### config.mk
export PLATFORM = ihp-sg13g2
export DESIGN_NAME = tia_collision_detector
export DESIGN_NICKNAME = d
export VERILOG_FILES = /design/src/rtl/tia_collision_detector.sv
export SDC_FILE = /design/constraint.sdc
export NUM_CORES = 1
export LEC_CHECK = 0
export BUFFER_PORTS_ARGS = -buffer_cell sg13g2_buf_2
export CORE_AREA = 20 20 83 86
export CTS_CLUSTER_SIZE = 5
export DETAILED_ROUTE_END_ITERATION = 10
export DIE_AREA = 0 0 103 106
export GPL_TIMING_DRIVEN = 0
export PLACE_DENSITY = 0.75
export SKIP_CTS_REPAIR_TIMING = 1
export SLEW_MARGIN = 15
export SYNTH_ARGS = -nofsm -noshare
export SYNTH_HDL_FRONTEND = slang
export SYNTH_SLANG_ARGS = --single-unit
### constraint.sdc
create_clock -name clkp -period 1 [get_ports clkp]
set_input_delay 0 -clock clkp [delete_from_list [all_inputs] [get_ports clkp]]
set_output_delay 0 -clock clkp [all_outputs]
set_load 0.02 [all_outputs]
### src/rtl/tia_collision_detector.sv
// TIA collision latch and CPU readback.
// Registers the six serial object bits each pixel clock, latches all fifteen
// pairwise overlaps as sticky flags, clears them on cxclr, and serves them
// back as the eight TIA collision registers.
// Optional feature macro: TIA_CX_FIRST_HIT_EN adds a column counter that
// records the column of the first P0-P1 overlap (readable at addr 8/9).

module tia_collision_detector (
   input  logic       clkp,
   input  logic       reset_bar,
   input  logic       p0,
   input  logic       p1,
   input  logic       m0,
   input  logic       m1,
   input  logic       bl,
   input  logic       pf,
   input  logic       blank,
   input  logic       line_start,
   input  logic       cxclr,
   input  logic       rd_req,
   input  logic [3:0] addr,
   output logic       rd_ack,
   output logic [7:0] rd_data
);

   // Collision latch bit positions
   localparam int CX_M0P1 = 0;
   localparam int CX_M0P0 = 1;
   localparam int CX_M1P0 = 2;
   localparam int CX_M1P1 = 3;
   localparam int CX_P0PF = 4;
   localparam int CX_P0BL = 5;
   localparam int CX_P1PF = 6;
   localparam int CX_P1BL = 7;
   localparam int CX_M0PF = 8;
   localparam int CX_M0BL = 9;
   localparam int CX_M1PF = 10;
   localparam int CX_M1BL = 11;
   localparam int CX_BLPF = 12;
   localparam int CX_P0P1 = 13;
   localparam int CX_M0M1 = 14;

   logic        s1_p0;
   logic        s1_p1;
   logic        s1_m0;
   logic        s1_m1;
   logic        s1_bl;
   logic        s1_pf;
   logic [14:0] cx;
   logic [14:0] hits;
   logic [14:0] cx_view;
   logic [7:0]  rd_mux;

   // Stage S1: capture the pixel's object bits, blanked pixels contribute nothing
   always_ff @(posedge clkp) begin
      if (!reset_bar) begin
         s1_p0 <= 1'b0;
         s1_p1 <= 1'b0;
         s1_m0 <= 1'b0;
         s1_m1 <= 1'b0;
         s1_bl <= 1'b0;
         s1_pf <= 1'b0;
      end else begin
         s1_p0 <= p0 & ~blank;
         s1_p1 <= p1 & ~blank;
         s1_m0 <= m0 & ~blank;
         s1_m1 <= m1 & ~blank;
         s1_bl <= bl & ~blank;
         s1_pf <= pf & ~blank;
      end
   end

   // Pairwise overlap detection on the registered pixel
   always_comb begin
      hits          = '0;
      hits[CX_M0P1] = s1_m0 & s1_p1;
      hits[CX_M0P0] = s1_m0 & s1_p0;
      hits[CX_M1P0] = s1_m1 & s1_p0;
      hits[CX_M1P1] = s1_m1 & s1_p1;
      hits[CX_P0PF] = s1_p0 & s1_pf;
      hits[CX_P0BL] = s1_p0 & s1_bl;
      hits[CX_P1PF] = s1_p1 & s1_pf;
      hits[CX_P1BL] = s1_p1 & s1_bl;
      hits[CX_M0PF] = s1_m0 & s1_pf;
      hits[CX_M0BL] = s1_m0 & s1_bl;
      hits[CX_M1PF] = s1_m1 & s1_pf;
      hits[CX_M1BL] = s1_m1 & s1_bl;
      hits[CX_BLPF] = s1_bl & s1_pf;
      hits[CX_P0P1] = s1_p0 & s1_p1;
      hits[CX_M0M1] = s1_m0 & s1_m1;
   end

   // Stage S2: sticky latches; a clear discards any set arriving on the same edge
   always_ff @(posedge clkp) begin
      if (!reset_bar) begin
         cx <= '0;
      end else if (cxclr) begin
         cx <= '0;
      end else begin
         cx <= cx | hits;
      end
   end

   // Reads see the latches as they are about to become, ignoring a concurrent
   // clear, so a pixel is readable one edge after it reaches S1 and a read on
   // the clearing edge still returns the pre-clear contents.
   assign cx_view = cx | hits;

`ifdef TIA_CX_FIRST_HIT_EN
   logic [7:0] col;
   logic [7:0] s1_col;
   logic [7:0] fh_col;
   logic       fh_valid;
   logic       fh_event;
   logic [7:0] fh_col_view;
   logic       fh_valid_view;

   // Column counter: counts unblanked pixels, saturates, line_start restarts it
   always_ff @(posedge clkp) begin
      if (!reset_bar) begin
         col <= 8'd0;
      end else if (line_start) begin
         col <= 8'd0;
      end else if (!blank && col != 8'hFF) begin
         col <= col + 8'd1;
      end
   end

   // Column of the pixel currently held in S1
   always_ff @(posedge clkp) begin
      if (!reset_bar) begin
         s1_col <= 8'd0;
      end else begin
         s1_col <= col;
      end
   end

   assign fh_event = hits[CX_P0P1] & ~cx[CX_P0P1];

   // First-hit record: captured only on the P0-P1 latch 0->1 transition
   always_ff @(posedge clkp) begin
      if (!reset_bar) begin
         fh_col   <= 8'hFF;
         fh_valid <= 1'b0;
      end else if (cxclr) begin
         fh_col   <= 8'hFF;
         fh_valid <= 1'b0;
      end else if (fh_event) begin
         fh_col   <= s1_col;
         fh_valid <= 1'b1;
      end
   end

   assign fh_col_view   = fh_event ? s1_col : fh_col;
   assign fh_valid_view = fh_valid | fh_event;
`else
   logic unused_line_start;
   assign unused_line_start = line_start;
`endif

   // Collision register read map
   always_comb begin
      rd_mux = 8'h00;
      case (addr)
         4'd0: rd_mux = {cx_view[CX_M0P1], cx_view[CX_M0P0], 6'b0};
         4'd1: rd_mux = {cx_view[CX_M1P0], cx_view[CX_M1P1], 6'b0};
         4'd2: rd_mux = {cx_view[CX_P0PF], cx_view[CX_P0BL], 6'b0};
         4'd3: rd_mux = {cx_view[CX_P1PF], cx_view[CX_P1BL], 6'b0};
         4'd4: rd_mux = {cx_view[CX_M0PF], cx_view[CX_M0BL], 6'b0};
         4'd5: rd_mux = {cx_view[CX_M1PF], cx_view[CX_M1BL], 6'b0};
         4'd6: rd_mux = {cx_view[CX_BLPF], 7'b0};
         4'd7: rd_mux = {cx_view[CX_P0P1], cx_view[CX_M0M1], 6'b0};
`ifdef TIA_CX_FIRST_HIT_EN
         4'd8: rd_mux = fh_col_view;
         4'd9: rd_mux = {fh_valid_view, 7'b0};
`endif
         default: rd_mux = 8'h00;
      endcase
   end

   // Read response: one-cycle latency, data forced to zero when not acking
   always_ff @(posedge clkp) begin
      if (!reset_bar) begin
         rd_ack  <= 1'b0;
         rd_data <= 8'h00;
      end else begin
         rd_ack  <= rd_req;
         rd_data <= rd_req ? rd_mux : 8'h00;
      end
   end

endmodule

==> results of run 1 <==
[per-layer routing]
layer,vias up,track usage [%],share of wire [%]
Metal1,411,-,-
Metal4,0,0,0.81
Metal2,300,10.21,55
Metal5,-,0,0
Metal3,4,7.044,44
[Yosys cell counts]
| cell type | n | area share (%) |
|---|---|---|
| sg13g2_nor3_1 | 2 | 0.97 |
| sg13g2_tiehi | 1 | 0.39 |
| sg13g2_mux4_1 | 2 | 4.1 |
| sg13g2_a21oi_1 | 16 | 7.7 |
| sg13g2_buf_16 | 1 | 2.4 |
| sg13g2_a21o_1 | 1 | 0.68 |
| sg13g2_nand2_1 | 1 | 0.39 |
| sg13g2_dfrbpq_1 | 24 | 63 |
| sg13g2_inv_1 | 1 | 0.29 |
| sg13g2_mux2_1 | 1 | 0.97 |
| sg13g2_mux2_2 | 2 | 2.1 |
| sg13g2_a221oi_1 | 2 | 1.5 |
| sg13g2_tielo | 1 | 0.39 |
| sg13g2_and2_1 | 7 | 3.4 |
| sg13g2_nor2b_1 | 2 | 0.97 |
| sg13g2_buf_1 | 7 | 2.7 |
| sg13g2_nor2_1 | 15 | 5.8 |
| sg13g2_or2_1 | 2 | 0.97 |
| sg13g2_nand2b_1 | 3 | 1.5 |
[cell type report]
class	count	area share, %
buffer	8	3.970
clock buffer	5	1.873
inverter	1	0.2247
multi-input combinational	56	24.04
sequential	24	48.54
tie	30	8.989
timing repair buffer	26	12.36
[report_power, final]
part	internal [mW]	switching [mW]
Combinational	0.0683	0.0541
Clock	0.0999	0.181
Sequential	1.30	0.00956
Total	1.47	0.245
[tightest hold or removal path: cells and delay by family]
kind	cells	cell delay, ns
AND/OR/NAND/NOR	1	0.09
AO/OA/AOI/OAI	1	0.05
buffers and inverters	1	0.05
[kinds of logic after synthesis]
logic type | share of synthesized area (%)
multiplexers | 7.164
AO/OA/AOI/OAI | 9.971
other | 0.7744
buffers and inverters | 5.421
flip-flops | 62.73
AND/OR/NAND/NOR | 13.94
[flip-flops by register name (all words and copies together) (netlist names)]
signal	count
s1_bl	1
rd_data	2
s1_pf	1
s1_m1	1
s1_p1	1
rd_ack	1
cx	15
s1_m0	1
s1_p0	1
[how the worst min path moves through the flow]
| stage | startpoint | endpoint | slack [ns] | cells past startpoint |
|---|---|---|---|---|
| after floorplan | bl | s1_bl | 0.09 | 1 |
| after global placement | m0 | s1_m0 | 0.15 | 2 |
| after detailed placement | p1 | s1_p1 | 0.15 | 2 |
| after CTS | bl | s1_bl | -0.06 | 2 |
| after global routing | addr[3] | rd_data[6] | 0.01 | 3 |
| final | addr[3] | rd_data[6] | 0.02 | 3 |
==> flow_summary.html, run 1 <==
<table>
<tr><th>Metric</th><th>Value</th></tr>
<tr><th colspan="2">STA</th></tr>
<tr><td>Final Setup Violations</td><td>0</td></tr>
<tr><td>Post-Route Hold Slack</td><td>0.02370 ns</td></tr>
<tr><td>Post-route setup slack</td><td>0.09266 ns</td></tr>
<tr><td>Clock tree skew after final layout</td><td>0.008282 ns</td></tr>
<tr><td>Final Hold Fails</td><td>0</td></tr>
<tr><td>Final-layout setup total negative slack</td><td>0 ns</td></tr>
<tr><td>Share of the clock period used by the worst path</td><td>90.73%</td></tr>
<tr><td>Fmax</td><td>roughly 1100 MHz</td></tr>
<tr><td>Worst Max-Slew Pin Slew</td><td>0.1868 ns</td></tr>
<tr><td>Fin crit period</td><td>0.9073 ns</td></tr>
<tr><td>Number of pins with negative max-slew slack in the final report</td><td>0</td></tr>
<tr><td>Relative max-transition margin</td><td>92.55%</td></tr>
<tr><td>Setup repair after global routing missed its margin</td><td>false</td></tr>
<tr><td>Max-fanout violation count</td><td>0</td></tr>
<tr><th colspan="2">Critical path</th></tr>
<tr><td>Max stage delay cell, worst path</td><td>sg13g2_dfrbpq_1</td></tr>
<tr><td>Cell depth of the worst flop-to-flop path</td><td>4</td></tr>
<tr><td>Critical Path Fanout Max</td><td>6</td></tr>
<tr><td>Maximum cell stage delay along the critical path</td><td>0.27 ns</td></tr>
<tr><td>Path type of the worst setup path</td><td>register to register</td></tr>
<tr><td>Worst reg2reg setup slack</td><td>0.09 ns</td></tr>
<tr><td>Cell-by-cell listing of the critical path</td><td>a21oi_1 &gt; mux2_2 &gt; or2_1 &gt; a221oi_1</td></tr>
<tr><td>Worst r2r src</td><td>s1_m1</td></tr>
<tr><td>Req. time, crit path</td><td>1.06 ns</td></tr>
<tr><td>Startpoint types</td><td>register</td></tr>
<tr><td>Worst setup startpoint</td><td>s1_m1</td></tr>
<tr><td>Buffers and inverters on the worst path</td><td>0</td></tr>
<tr><td>Crit. path cell count</td><td>4</td></tr>
<tr><td>Setup crit end kind</td><td>register</td></tr>
<tr><td>Worst Path Arrival</td><td>0.96 ns</td></tr>
<tr><td>CP delay by family, top</td><td>flip-flops</td></tr>
<tr><td>Capture point of the worst reg-to-reg path</td><td>rd_data[6]</td></tr>
<tr><td>Endpoint of the most critical setup path</td><td>rd_data[6]</td></tr>
<tr><th colspan="2">Clock tree</th></tr>
<tr><td>CTS buffer count</td><td>5</td></tr>
<tr><td>Htree depth</td><td>2</td></tr>
<tr><td>Clk Latency, worst-skew pair</td><td>0.20 ns</td></tr>
<tr><td>CTS tree</td><td>built</td></tr>
<tr><td>Clock slew at the register clock pins of the worst setup and hold paths</td><td>around 0.060 ns</td></tr>
<tr><td>Number of buffers on the longest clock path</td><td>2</td></tr>
<tr><td>Clock sink count</td><td>24</td></tr>
<tr><td>Root buf cell</td><td>sg13g2_buf_2</td></tr>
<tr><th colspan="2">Power and ir drop</th></tr>
<tr><td>Highest ir drop seen on vdd</td><td>8.067 mV</td></tr>
<tr><td>Pwr per Cell Area</td><td>709.2 nW/µm²</td></tr>
<tr><td>Lkg Pwr</td><td>about 96 nW</td></tr>
<tr><td>Total power after layout</td><td>1.718 mW</td></tr>
<tr><th colspan="2">Global route</th></tr>
<tr><td>Maximum number of pins on one net before global-route repair</td><td>9</td></tr>
<tr><td>Vias in the first global route</td><td>roughly 800</td></tr>
<tr><td>First-pass GRT wire length</td><td>between 4000 and 5000 µm</td></tr>
<tr><td>GRT Resource Usage Total</td><td>4.200%</td></tr>
<tr><td>Antenna violations before repair</td><td>0</td></tr>
<tr><td>Remaining Overflow, GRT</td><td>0</td></tr>
<tr><th colspan="2">Logic synthesis</th></tr>
<tr><td>Total of warnings raised by yosys</td><td>1</td></tr>
<tr><td>Synth Register Bits</td><td>24</td></tr>
<tr><td>Yosys cell types</td><td>19</td></tr>
<tr><td>Sequential area share after synthesis</td><td>62.73%</td></tr>
<tr><td>Post-synthesis cell area</td><td>approximately 1900 µm²</td></tr>
<tr><td>Number of instances in the synthesized netlist</td><td>91</td></tr>
<tr><td>Per-instance average area after synthesis</td><td>20.60 µm²</td></tr>
<tr><th colspan="2">Layout</th></tr>
<tr><td>Area Growth Syn to Fin</td><td>29.24%</td></tr>
<tr><td>FILL cells</td><td>194</td></tr>
<tr><td>Highest-count cells in the layout ignoring fill and taps</td><td>sg13g2_dfrbpq_1, sg13g2_tiehi, sg13g2_buf_2</td></tr>
<tr><td>Final Instance Count excl. Fillers</td><td>150</td></tr>
<tr><td>Post-Layout Inst Area</td><td>2422 µm²</td></tr>
<tr><td>Proportion of layout cells with a drive suffix above 1</td><td>16.00%</td></tr>
<tr><td>Area taken by flip-flops and latches</td><td>1176 µm²</td></tr>
<tr><td>Number of diodes added for antenna fixing</td><td>0</td></tr>
<tr><td>Layout net count</td><td>about 170</td></tr>
<tr><td>Fraction of the core area covered by cells at the end of the flow</td><td>64.18%</td></tr>
<tr><td>Combined area of the multi-input logic cells</td><td>582.4 µm²</td></tr>
<tr><th colspan="2">Job</th></tr>
<tr><td>Number of max-cap violations</td><td>0</td></tr>
<tr><th colspan="2">Run status</th></tr>
<tr><td>Outcome</td><td>finished, final reports clean</td></tr>
<tr><th colspan="2">Route</th></tr>
<tr><td>Routed wire per std cell</td><td>20.55 µm</td></tr>
<tr><td>DR DRC count</td><td>0</td></tr>
<tr><td>Via count</td><td>715</td></tr>
<tr><td>WL Metal4</td><td>between 20 and 30 µm</td></tr>
<tr><td>Number of iterations in the first detailed-routing pass</td><td>4</td></tr>
<tr><td>Antenna-violating nets left</td><td>0</td></tr>
<tr><td>Wire length on Metal2</td><td>1709 µm</td></tr>
<tr><td>Routed wl Metal3</td><td>1346 µm</td></tr>
<tr><td>Total routed wirelength</td><td>3082 µm</td></tr>
<tr><td>Vias per inst</td><td>4.767</td></tr>
<tr><td>DRC marker count from the first detailed-route iteration</td><td>43</td></tr>
<tr><th colspan="2">Die</th></tr>
<tr><td>Cell row count</td><td>16</td></tr>
<tr><td>Initial standard-cell utilization of the core</td><td>49.66%</td></tr>
<tr><td>Die extent in x</td><td>103 µm</td></tr>
<tr><td>Core outline area</td><td>3774 µm²</td></tr>
<tr><td>Die area</td><td>10920 µm²</td></tr>
<tr><td>Top-level port count</td><td>25</td></tr>
<tr><td>Die height</td><td>approximately 110 µm</td></tr>
<tr><td>Number of tap instances</td><td>0</td></tr>
<tr><th colspan="2">Placed design</th></tr>
<tr><td>Total instance count after detailed placement</td><td>136</td></tr>
<tr><td>Input/output buffers</td><td>16</td></tr>
<tr><td>Hpwl dp</td><td>2354 µm</td></tr>
<tr><td>Cell area after placement</td><td>about 2200 µm²</td></tr>
<tr><td>Pre-CTS setup slack</td><td>0.1134 ns</td></tr>
<tr><td>Gpl congestion</td><td>between 0.5 and 0.6</td></tr>
<tr><th colspan="2">Worst hold path</th></tr>
<tr><td>Type of the most critical hold path</td><td>input pin to register</td></tr>
</table>
Power figures use the tool's default switching activity.
==> run 2, diff against run 1 <==
--- a/config.mk
+++ b/config.mk
@@ -5,13 +5,15 @@
 export SDC_FILE = /design/constraint.sdc
 export NUM_CORES = 1
 export LEC_CHECK = 0
+export ABC_AREA = 1
 export BUFFER_PORTS_ARGS = -buffer_cell sg13g2_buf_2
-export CORE_AREA = 20 20 83 86
+export CORE_MARGIN = 20
+export CORE_UTILIZATION = 50
 export CTS_CLUSTER_SIZE = 5
 export DETAILED_ROUTE_END_ITERATION = 10
-export DIE_AREA = 0 0 103 106
 export GPL_TIMING_DRIVEN = 0
-export PLACE_DENSITY = 0.75
+export PLACE_DENSITY = 0.76
+export RECOVER_POWER = 50
 export SKIP_CTS_REPAIR_TIMING = 1
 export SLEW_MARGIN = 15
 export SYNTH_ARGS = -nofsm -noshare
==> flow_summary.html, run 2 <==
<table>
<tr><th>Metric</th><th>Value</th></tr>
<tr><th colspan="2">Run status</th></tr>
<tr><td>Outcome</td><td>finished, final reports clean</td></tr>
<tr><th colspan="2">Worst hold path</th></tr>
<tr><td>Type of the most critical hold path</td><td>input pin to register</td></tr>
<tr><th colspan="2">Power and ir drop</th></tr>
<tr><td>Pwr per Cell Area</td><td>639.6 nW/µm² (-9.8%)</td></tr>
<tr><td>Lkg Pwr</td><td>90.15 nW (-6.6%)</td></tr>
<tr><td>Highest ir drop seen on vdd</td><td>10.80 mV (+34%)</td></tr>
<tr><td>Total power after layout</td><td>1.715 mW (-0.16%)</td></tr>
<tr><th colspan="2">Logic synthesis</th></tr>
<tr><td>Sequential area share after synthesis</td><td>55.15% (-7.6 points)</td></tr>
<tr><td>Yosys cell types</td><td>18 (-1)</td></tr>
<tr><td>Post-synthesis cell area</td><td>2132 µm² (+14%)</td></tr>
<tr><td>Most used standard cell by instance count after synthesis</td><td>sg13g2_nand2_1</td></tr>
<tr><td>Per-instance average area after synthesis</td><td>15.12 µm² (-27%)</td></tr>
<tr><td>Dominant cells by area after synthesis</td><td>sg13g2_dfrbpq_1, sg13g2_nand2_1, sg13g2_nor2_1</td></tr>
<tr><td>Main synth FF type</td><td>sg13g2_dfrbpq_1</td></tr>
<tr><td>Synth Register Bits</td><td>24 (unchanged)</td></tr>
<tr><td>Post-synth top area cell</td><td>sg13g2_dfrbpq_1</td></tr>
<tr><td>Number of instances in the synthesized netlist</td><td>141 (+55%)</td></tr>
<tr><td>Most used standard cells in the synthesized netlist</td><td>sg13g2_nand2_1, sg13g2_dfrbpq_1, sg13g2_nor2_1</td></tr>
<tr><td>Total of warnings raised by yosys</td><td>1 (unchanged)</td></tr>
<tr><td>Fraction of synthesized cell area taken by the top area cell type</td><td>55.15% (-7.6 points)</td></tr>
<tr><th colspan="2">Critical path</th></tr>
<tr><td>Worst Path Arrival</td><td>0.93 ns (-0.03 ns)</td></tr>
<tr><td>Setup crit end kind</td><td>register</td></tr>
<tr><td>Most used cell, CP</td><td>sg13g2_dlygate4sd3_1</td></tr>
<tr><td>Buffers and inverters on the worst path</td><td>4 (+4)</td></tr>
<tr><td>Max stage delay cell, worst path</td><td>sg13g2_dlygate4sd3_1</td></tr>
<tr><td>Maximum cell stage delay along the critical path</td><td>0.36 ns (+0.09 ns)</td></tr>
<tr><td>Req. time, crit path</td><td>1.08 ns (+0.02 ns)</td></tr>
<tr><td>Cell-by-cell listing of the critical path</td><td>dlygate4sd3_1 &gt; buf_1 &gt; nand2_1 &gt; inv_1 &gt; dlygate4sd3_1</td></tr>
<tr><td>Startpoint types</td><td>input pin</td></tr>
<tr><td>CP delay by family, top</td><td>buffers and inverters</td></tr>
<tr><td>Path type of the worst setup path</td><td>input pin to register</td></tr>
<tr><td>Critical Path Fanout Max</td><td>3 (-3)</td></tr>
<tr><th colspan="2">Layout</th></tr>
<tr><td>Proportion of layout cells with a drive suffix above 1</td><td>16.42% (+0.42 points)</td></tr>
<tr><td>Layout net count</td><td>219 (+30%)</td></tr>
<tr><td>Leading registers by flop count</td><td>cx (15), rd_data (2)</td></tr>
<tr><td>Max FFs per register</td><td>15 (unchanged)</td></tr>
<tr><td>Highest-count cells in the layout ignoring fill and taps</td><td>sg13g2_nand2_1, sg13g2_dfrbpq_1, sg13g2_tiehi</td></tr>
<tr><td>Largest Register</td><td>cx</td></tr>
<tr><td>Number of diodes added for antenna fixing</td><td>0 (unchanged)</td></tr>
<tr><td>Leading cell type in the layout, fill and taps excluded</td><td>sg13g2_nand2_1</td></tr>
<tr><td>Area Growth Syn to Fin</td><td>25.79%</td></tr>
<tr><td>Final Instance Count excl. Fillers</td><td>201 (+34%)</td></tr>
<tr><th colspan="2">STA</th></tr>
<tr><td>Max-fanout violation count</td><td>0 (unchanged)</td></tr>
<tr><td>Fmax</td><td>1180 MHz (+7.1%)</td></tr>
<tr><td>Final Hold Fails</td><td>0 (unchanged)</td></tr>
<tr><td>Share of the clock period used by the worst path</td><td>84.73% (-6.0 points)</td></tr>
<tr><td>Final-layout setup total negative slack</td><td>0 ns (unchanged)</td></tr>
<tr><td>Final Setup Violations</td><td>0 (unchanged)</td></tr>
<tr><td>Relative max-transition margin</td><td>93.33% (+0.78 points)</td></tr>
<tr><td>Fin crit period</td><td>0.8473 ns (-0.06002 ns)</td></tr>
<tr><td>Number of pins with negative max-slew slack in the final report</td><td>0 (unchanged)</td></tr>
<tr><td>Setup repair after global routing missed its margin</td><td>false</td></tr>
<tr><td>Clock tree skew after final layout</td><td>0.006890 ns (-0.001393 ns)</td></tr>
<tr><td>Worst Max-Slew Pin Slew</td><td>0.1672 ns (-0.01961 ns)</td></tr>
<tr><th colspan="2">Clock tree</th></tr>
<tr><td>Clock sink count</td><td>24 (unchanged)</td></tr>
<tr><td>Number of buffers on the longest clock path</td><td>2 (unchanged)</td></tr>
<tr><td>CTS buffer count</td><td>5 (unchanged)</td></tr>
<tr><td>Htree depth</td><td>2 (unchanged)</td></tr>
<tr><td>CTS tree</td><td>built</td></tr>
<tr><td>Root buf cell</td><td>sg13g2_buf_2</td></tr>
<tr><td>Clk Latency, worst-skew pair</td><td>0.19 ns (about the same)</td></tr>
<tr><td>Clock slew at the register clock pins of the worst setup and hold paths</td><td>0.06 ns (about the same)</td></tr>
<tr><th colspan="2">Route</th></tr>
<tr><td>Vias per inst</td><td>4.652 (-2.4%)</td></tr>
<tr><td>Total routed wirelength</td><td>3546 µm (+15%)</td></tr>
<tr><td>Antenna-violating nets left</td><td>0 (unchanged)</td></tr>
<tr><td>DRC marker count from the first detailed-route iteration</td><td>48 (+12%)</td></tr>
<tr><td>Via count</td><td>935 (+31%)</td></tr>
<tr><td>DR DRC count</td><td>0 (unchanged)</td></tr>
<tr><td>Number of iterations in the first detailed-routing pass</td><td>4 (unchanged)</td></tr>
<tr><td>Routed wire per std cell</td><td>17.64 µm (-14%)</td></tr>
<tr><th colspan="2">Job</th></tr>
<tr><td>Number of max-cap violations</td><td>0 (unchanged)</td></tr>
<tr><th colspan="2">Die</th></tr>
<tr><td>Number of tap instances</td><td>0 (unchanged)</td></tr>
<tr><td>Top-level port count</td><td>25 (unchanged)</td></tr>
<tr><td>Die extent in x</td><td>105.3 µm (+2.2%)</td></tr>
<tr><td>Initial standard-cell utilization of the core</td><td>54.40% (+4.7 points)</td></tr>
<tr><td>Die height</td><td>105.3 µm (-0.66%)</td></tr>
<tr><td>Die area</td><td>11090 µm² (+1.6%)</td></tr>
<tr><td>Cell row count</td><td>16 (unchanged)</td></tr>
<tr><td>Core outline area</td><td>3919 µm² (+3.8%)</td></tr>
<tr><th colspan="2">Global route</th></tr>
<tr><td>GRT Resource Usage Total</td><td>4.968% (+0.77 points)</td></tr>
<tr><td>Antenna violations before repair</td><td>0 (unchanged)</td></tr>
<tr><td>Maximum number of pins on one net before global-route repair</td><td>9 (unchanged)</td></tr>
<tr><td>Remaining Overflow, GRT</td><td>0 (unchanged)</td></tr>
<tr><td>Vias in the first global route</td><td>1002 (+26%)</td></tr>
<tr><td>First-pass GRT wire length</td><td>5925 µm (+25%)</td></tr>
<tr><th colspan="2">Placed design</th></tr>
<tr><td>Hpwl dp</td><td>2855 µm (+21%)</td></tr>
<tr><td>Total instance count after detailed placement</td><td>187 (+38%)</td></tr>
<tr><td>Input/output buffers</td><td>17 (+1)</td></tr>
<tr><td>Gpl congestion</td><td>0.4873 (-7.3%)</td></tr>
</table>
run 2: stage by stage:
step	util, %	area (µm²)	worst slack, ns	hold slack (ns)
floorplan	-	2335	0.3608	0.08856
global placement	63.52	2489	0.2689	0.1532
detailed placement	63.70	2497	0.2601	0.1549
CTS	64.86	2542	0.2491	-0.05908
global route	68.43	2682	0.1068	0.01830
finish	68.43	2682	0.1527	0.03276
run 2: report_power, final:
part | switching, mW | total [mW] | internal (mW)
logic | 0.0664 | 0.125 | 0.0582
registers | 0.00925 | 1.31 | 1.30
clock network | 0.178 | 0.278 | 0.100
run 2: metal layers:
layer   global-route usage [%]  up-vias  wire, µm  part of all wire (%)
Metal3                   7.570       23      1496                    42
Metal5                       0        -         0                     0
Metal4                  0.1791        0       141                   4.0
Metal1                       -      532         -                     -
Metal2                   12.85      380      1907                    54
run 2: cells by family after synthesis:
group                  Yosys count  share of synthesized area (%)
AND/OR/NAND/NOR                 95                          36.43
other                            2                         0.6809
AO/OA/AOI/OAI                    6                          2.809
flip-flops                      24                          55.15
buffers and inverters           14                          4.936
run 2: worst paths after layout:
check	endpoint	start	cells after the start	slack (ns)
setup reg to reg	rd_data[6]	s1_bl	6	0.25
setup / recovery	rd_ack	reset_bar	5	0.15
hold / removal	cx[12]	cxclr	3	0.03
hold reg to reg	cx[12]	cx[12]	2	0.31
run 2: worst register-to-register path, stage by stage (launching register included):
cell and delay, ns:
sg13g2_dfrbpq_1 0.23, sg13g2_a21oi_1 0.13, sg13g2_nor2_1 0.06, sg13g2_nor2_1 0.07, sg13g2_nand2_1 0.06, sg13g2_nor2_1 0.07
sg13g2_nor2_1 0.04
run 2: cell type report:
cell class                 count  area [µm²]
fill                         200        1237
multi-input combinational    101       836.4
sequential                    24        1176
inverter                       7       52.62
clock buffer                   5       45.36
tie                           30       217.7
timing repair buffer          27       301.2
buffer                         7       52.62
==> run 3, diff against run 2 <==
==> constraint.sdc (replaced) <==
create_clock -name clkp -period 0.8 [get_ports clkp]
set_input_delay 0 -clock clkp [delete_from_list [all_inputs] [get_ports clkp]]
set_output_delay 0 -clock clkp [all_outputs]
set_load 0.02 [all_outputs]
==> flow_summary.html, run 3 (synthesis gave the netlist of run 2 again) <==
<table>
<tr><th>Metric</th><th>Value</th></tr>
<tr><th colspan="2">Run status</th></tr>
<tr><td>Outcome</td><td>finished, final reports clean</td></tr>
<tr><th colspan="2">Clock tree</th></tr>
<tr><td>Clk Latency, worst-skew pair</td><td>0.19 ns (about the same)</td></tr>
<tr><td>CTS buffer count</td><td>5 (unchanged)</td></tr>
<tr><td>Root buf cell</td><td>sg13g2_buf_2</td></tr>
<tr><td>Htree depth</td><td>2 (unchanged)</td></tr>
<tr><td>Number of buffers on the longest clock path</td><td>2 (unchanged)</td></tr>
<tr><td>Clock slew at the register clock pins of the worst setup and hold paths</td><td>0.07 ns (about the same)</td></tr>
<tr><td>Clock sink count</td><td>24 (unchanged)</td></tr>
<tr><td>CTS tree</td><td>built</td></tr>
<tr><th colspan="2">Layout</th></tr>
<tr><td>Largest Register</td><td>cx</td></tr>
<tr><td>Leading registers by flop count</td><td>cx (15), rd_data (2)</td></tr>
<tr><td>Leading cell type in the layout, fill and taps excluded</td><td>sg13g2_nand2_1</td></tr>
<tr><td>Area Growth Syn to Fin</td><td>28.09%</td></tr>
<tr><td>Proportion of layout cells with a drive suffix above 1</td><td>22.77% (+6.4 points)</td></tr>
<tr><td>Number of diodes added for antenna fixing</td><td>0 (unchanged)</td></tr>
<tr><td>Highest-count cells in the layout ignoring fill and taps</td><td>sg13g2_nand2_1, sg13g2_tiehi, sg13g2_buf_2, sg13g2_nor2_1, sg13g2_dfrbpq_1</td></tr>
<tr><td>FILL cells</td><td>202 (+1.0%)</td></tr>
<tr><td>Layout net count</td><td>220 (+0.46%)</td></tr>
<tr><td>Final Instance Count excl. Fillers</td><td>202 (+0.50%)</td></tr>
<tr><td>Max FFs per register</td><td>15 (unchanged)</td></tr>
<tr><th colspan="2">STA</th></tr>
<tr><td>Final Setup Violations</td><td>0 (unchanged)</td></tr>
<tr><td>Post-route setup slack</td><td>0.005816 ns (-0.1469 ns)</td></tr>
<tr><td>Worst Max-Slew Pin Slew</td><td>0.1596 ns (-0.007584 ns)</td></tr>
<tr><td>Post-Route Hold Slack</td><td>0.007062 ns (-0.02570 ns)</td></tr>
<tr><td>Relative max-transition margin</td><td>93.63% (+0.30 points)</td></tr>
<tr><td>Final Hold Fails</td><td>0 (unchanged)</td></tr>
<tr><td>Max-fanout violation count</td><td>0 (unchanged)</td></tr>
<tr><td>Fin crit period</td><td>0.7942 ns</td></tr>
<tr><td>Share of the clock period used by the worst path</td><td>99.27%</td></tr>
<tr><td>Fmax</td><td>1259 MHz</td></tr>
<tr><td>Number of pins with negative max-slew slack in the final report</td><td>0 (unchanged)</td></tr>
<tr><td>Clock tree skew after final layout</td><td>0.006198 ns (-0.0006914 ns)</td></tr>
<tr><th colspan="2">Critical path</th></tr>
<tr><td>Setup crit end kind</td><td>register</td></tr>
<tr><td>Endpoint of the most critical setup path</td><td>rd_ack</td></tr>
<tr><td>Cell depth of the worst flop-to-flop path</td><td>7 (+1)</td></tr>
<tr><td>Worst Path Arrival</td><td>0.88 ns (-0.05 ns)</td></tr>
<tr><td>Req. time, crit path</td><td>0.88 ns (-0.20 ns)</td></tr>
<tr><td>Worst setup startpoint</td><td>rd_req</td></tr>
<tr><td>Startpoint types</td><td>input pin</td></tr>
<tr><td>Path type of the worst setup path</td><td>input pin to register</td></tr>
<tr><td>Capture point of the worst reg-to-reg path</td><td>rd_data[7]</td></tr>
<tr><td>Worst reg2reg setup slack</td><td>0.06 ns (-0.19 ns)</td></tr>
<tr><td>Worst r2r src</td><td>s1_m0</td></tr>
<tr><td>Critical Path Fanout Max</td><td>2 (-1)</td></tr>
<tr><th colspan="2">Route</th></tr>
<tr><td>Routed wire per std cell</td><td>17.85 µm (+1.2%)</td></tr>
<tr><td>DR DRC count</td><td>0 (unchanged)</td></tr>
<tr><td>Total routed wirelength</td><td>3606 µm (+1.7%)</td></tr>
<tr><td>Vias per inst</td><td>4.594 (-1.2%)</td></tr>
<tr><td>Antenna-violating nets left</td><td>0 (unchanged)</td></tr>
<tr><td>Number of iterations in the first detailed-routing pass</td><td>4 (unchanged)</td></tr>
<tr><td>DRC marker count from the first detailed-route iteration</td><td>59 (+23%)</td></tr>
<tr><td>Via count</td><td>928 (-0.75%)</td></tr>
<tr><th colspan="2">Global route</th></tr>
<tr><td>Antenna violations before repair</td><td>0 (unchanged)</td></tr>
<tr><td>Remaining Overflow, GRT</td><td>0 (unchanged)</td></tr>
<tr><td>Vias in the first global route</td><td>1002 (unchanged)</td></tr>
<tr><td>GRT Resource Usage Total</td><td>4.968% (unchanged)</td></tr>
<tr><td>Maximum number of pins on one net before global-route repair</td><td>9 (unchanged)</td></tr>
<tr><td>First-pass GRT wire length</td><td>5925 µm (unchanged)</td></tr>
<tr><th colspan="2">Placed design</th></tr>
<tr><td>Input/output buffers</td><td>17 (unchanged)</td></tr>
<tr><td>Total instance count after detailed placement</td><td>187 (unchanged)</td></tr>
<tr><td>Hpwl dp</td><td>2855 µm (unchanged)</td></tr>
<tr><td>Gpl congestion</td><td>0.4873 (unchanged)</td></tr>
<tr><td>Pre-CTS setup slack</td><td>0.06005 ns (-0.2000 ns)</td></tr>
<tr><th colspan="2">Die</th></tr>
<tr><td>Die area</td><td>11090 µm² (unchanged)</td></tr>
<tr><td>Number of tap instances</td><td>0 (unchanged)</td></tr>
<tr><td>Core outline area</td><td>3919 µm² (unchanged)</td></tr>
<tr><td>Top-level port count</td><td>25 (unchanged)</td></tr>
<tr><td>Die extent in x</td><td>105.3 µm (unchanged)</td></tr>
<tr><td>Die height</td><td>105.3 µm (unchanged)</td></tr>
<tr><td>Cell row count</td><td>16 (unchanged)</td></tr>
<tr><td>Initial standard-cell utilization of the core</td><td>54.40% (unchanged)</td></tr>
<tr><th colspan="2">Job</th></tr>
<tr><td>Number of max-cap violations</td><td>0 (unchanged)</td></tr>
<tr><th colspan="2">Power and ir drop</th></tr>
<tr><td>Pwr per Cell Area</td><td>789.0 nW/µm² (+23%)</td></tr>
<tr><td>Lkg Pwr</td><td>86.58 nW (-4.0%)</td></tr>
<tr><td>Highest ir drop seen on vdd</td><td>10.35 mV (-4.2%)</td></tr>
<tr><th colspan="2">Worst hold path</th></tr>
<tr><td>Type of the most critical hold path</td><td>input pin to register</td></tr>
</table>
## run 3: area by class of cell
type,count,area [µm²],area share (%)
plain buffers,7,52.62,1.927
flip-flops and latches,24,1187,43.46
tie cells,30,217.7,7.973
multi-input cells,101,865.5,31.69
clock buffers,5,45.36,1.661
repair buffers,28,310.3,11.36
inverters,7,52.62,1.927
## run 3: how the worst min path moves through the flow
| stage | startpoint | slack (ns) | cells past startpoint | end |
|---|---|---|---|---|
| final | reset_bar | 0.007 | 3 | cx[12] |
| after global placement | bl | 0.15 | 2 | s1_bl |
| after CTS | p1 | -0.06 | 2 | s1_p1 |
| after floorplan | reset_bar | 0.09 | 2 | rd_ack |
| after detailed placement | pf | 0.15 | 2 | s1_pf |
| after global routing | reset_bar | 0.006 | 3 | cx[12] |
## run 3: power by group
group / switching, mW / internal [mW]
sequential: 0.0134 / 1.63
combinational: 0.0835 / 0.0742
clock: 0.225 / 0.125
total: 0.322 / 1.83
## run 3: through the flow
stage | utilization (%) | power (mW) | instance area (µm²) | setup TNS [ns]
floorplan | - | 1.747 | 2335 | 0
global placement | 63.52 | 1.791 | 2489 | 0
detailed placement | 63.70 | 1.796 | 2497 | 0
CTS | 64.86 | 2.132 | 2542 | 0
global route | 69.68 | 2.231 | 2731 | -0.007938
finish | 69.68 | 2.154 | 2731 | 0
## run 3: metal layers
metal   track usage [%]  vias to the layer above  routed length [µm]
Metal3            7.570                       17                1487
Metal4           0.1791                        0                 115
Metal2            12.85                      380                2004
Metal1                -                      531                   -
Metal5                0                        -                   0
## run 3: worst max-delay path: stages
cell                  delay [ns]
sg13g2_dlygate4sd3_1        0.36
sg13g2_buf_2                0.07
sg13g2_nand2_1              0.04
sg13g2_inv_1                0.04
sg13g2_dlygate4sd3_1        0.37
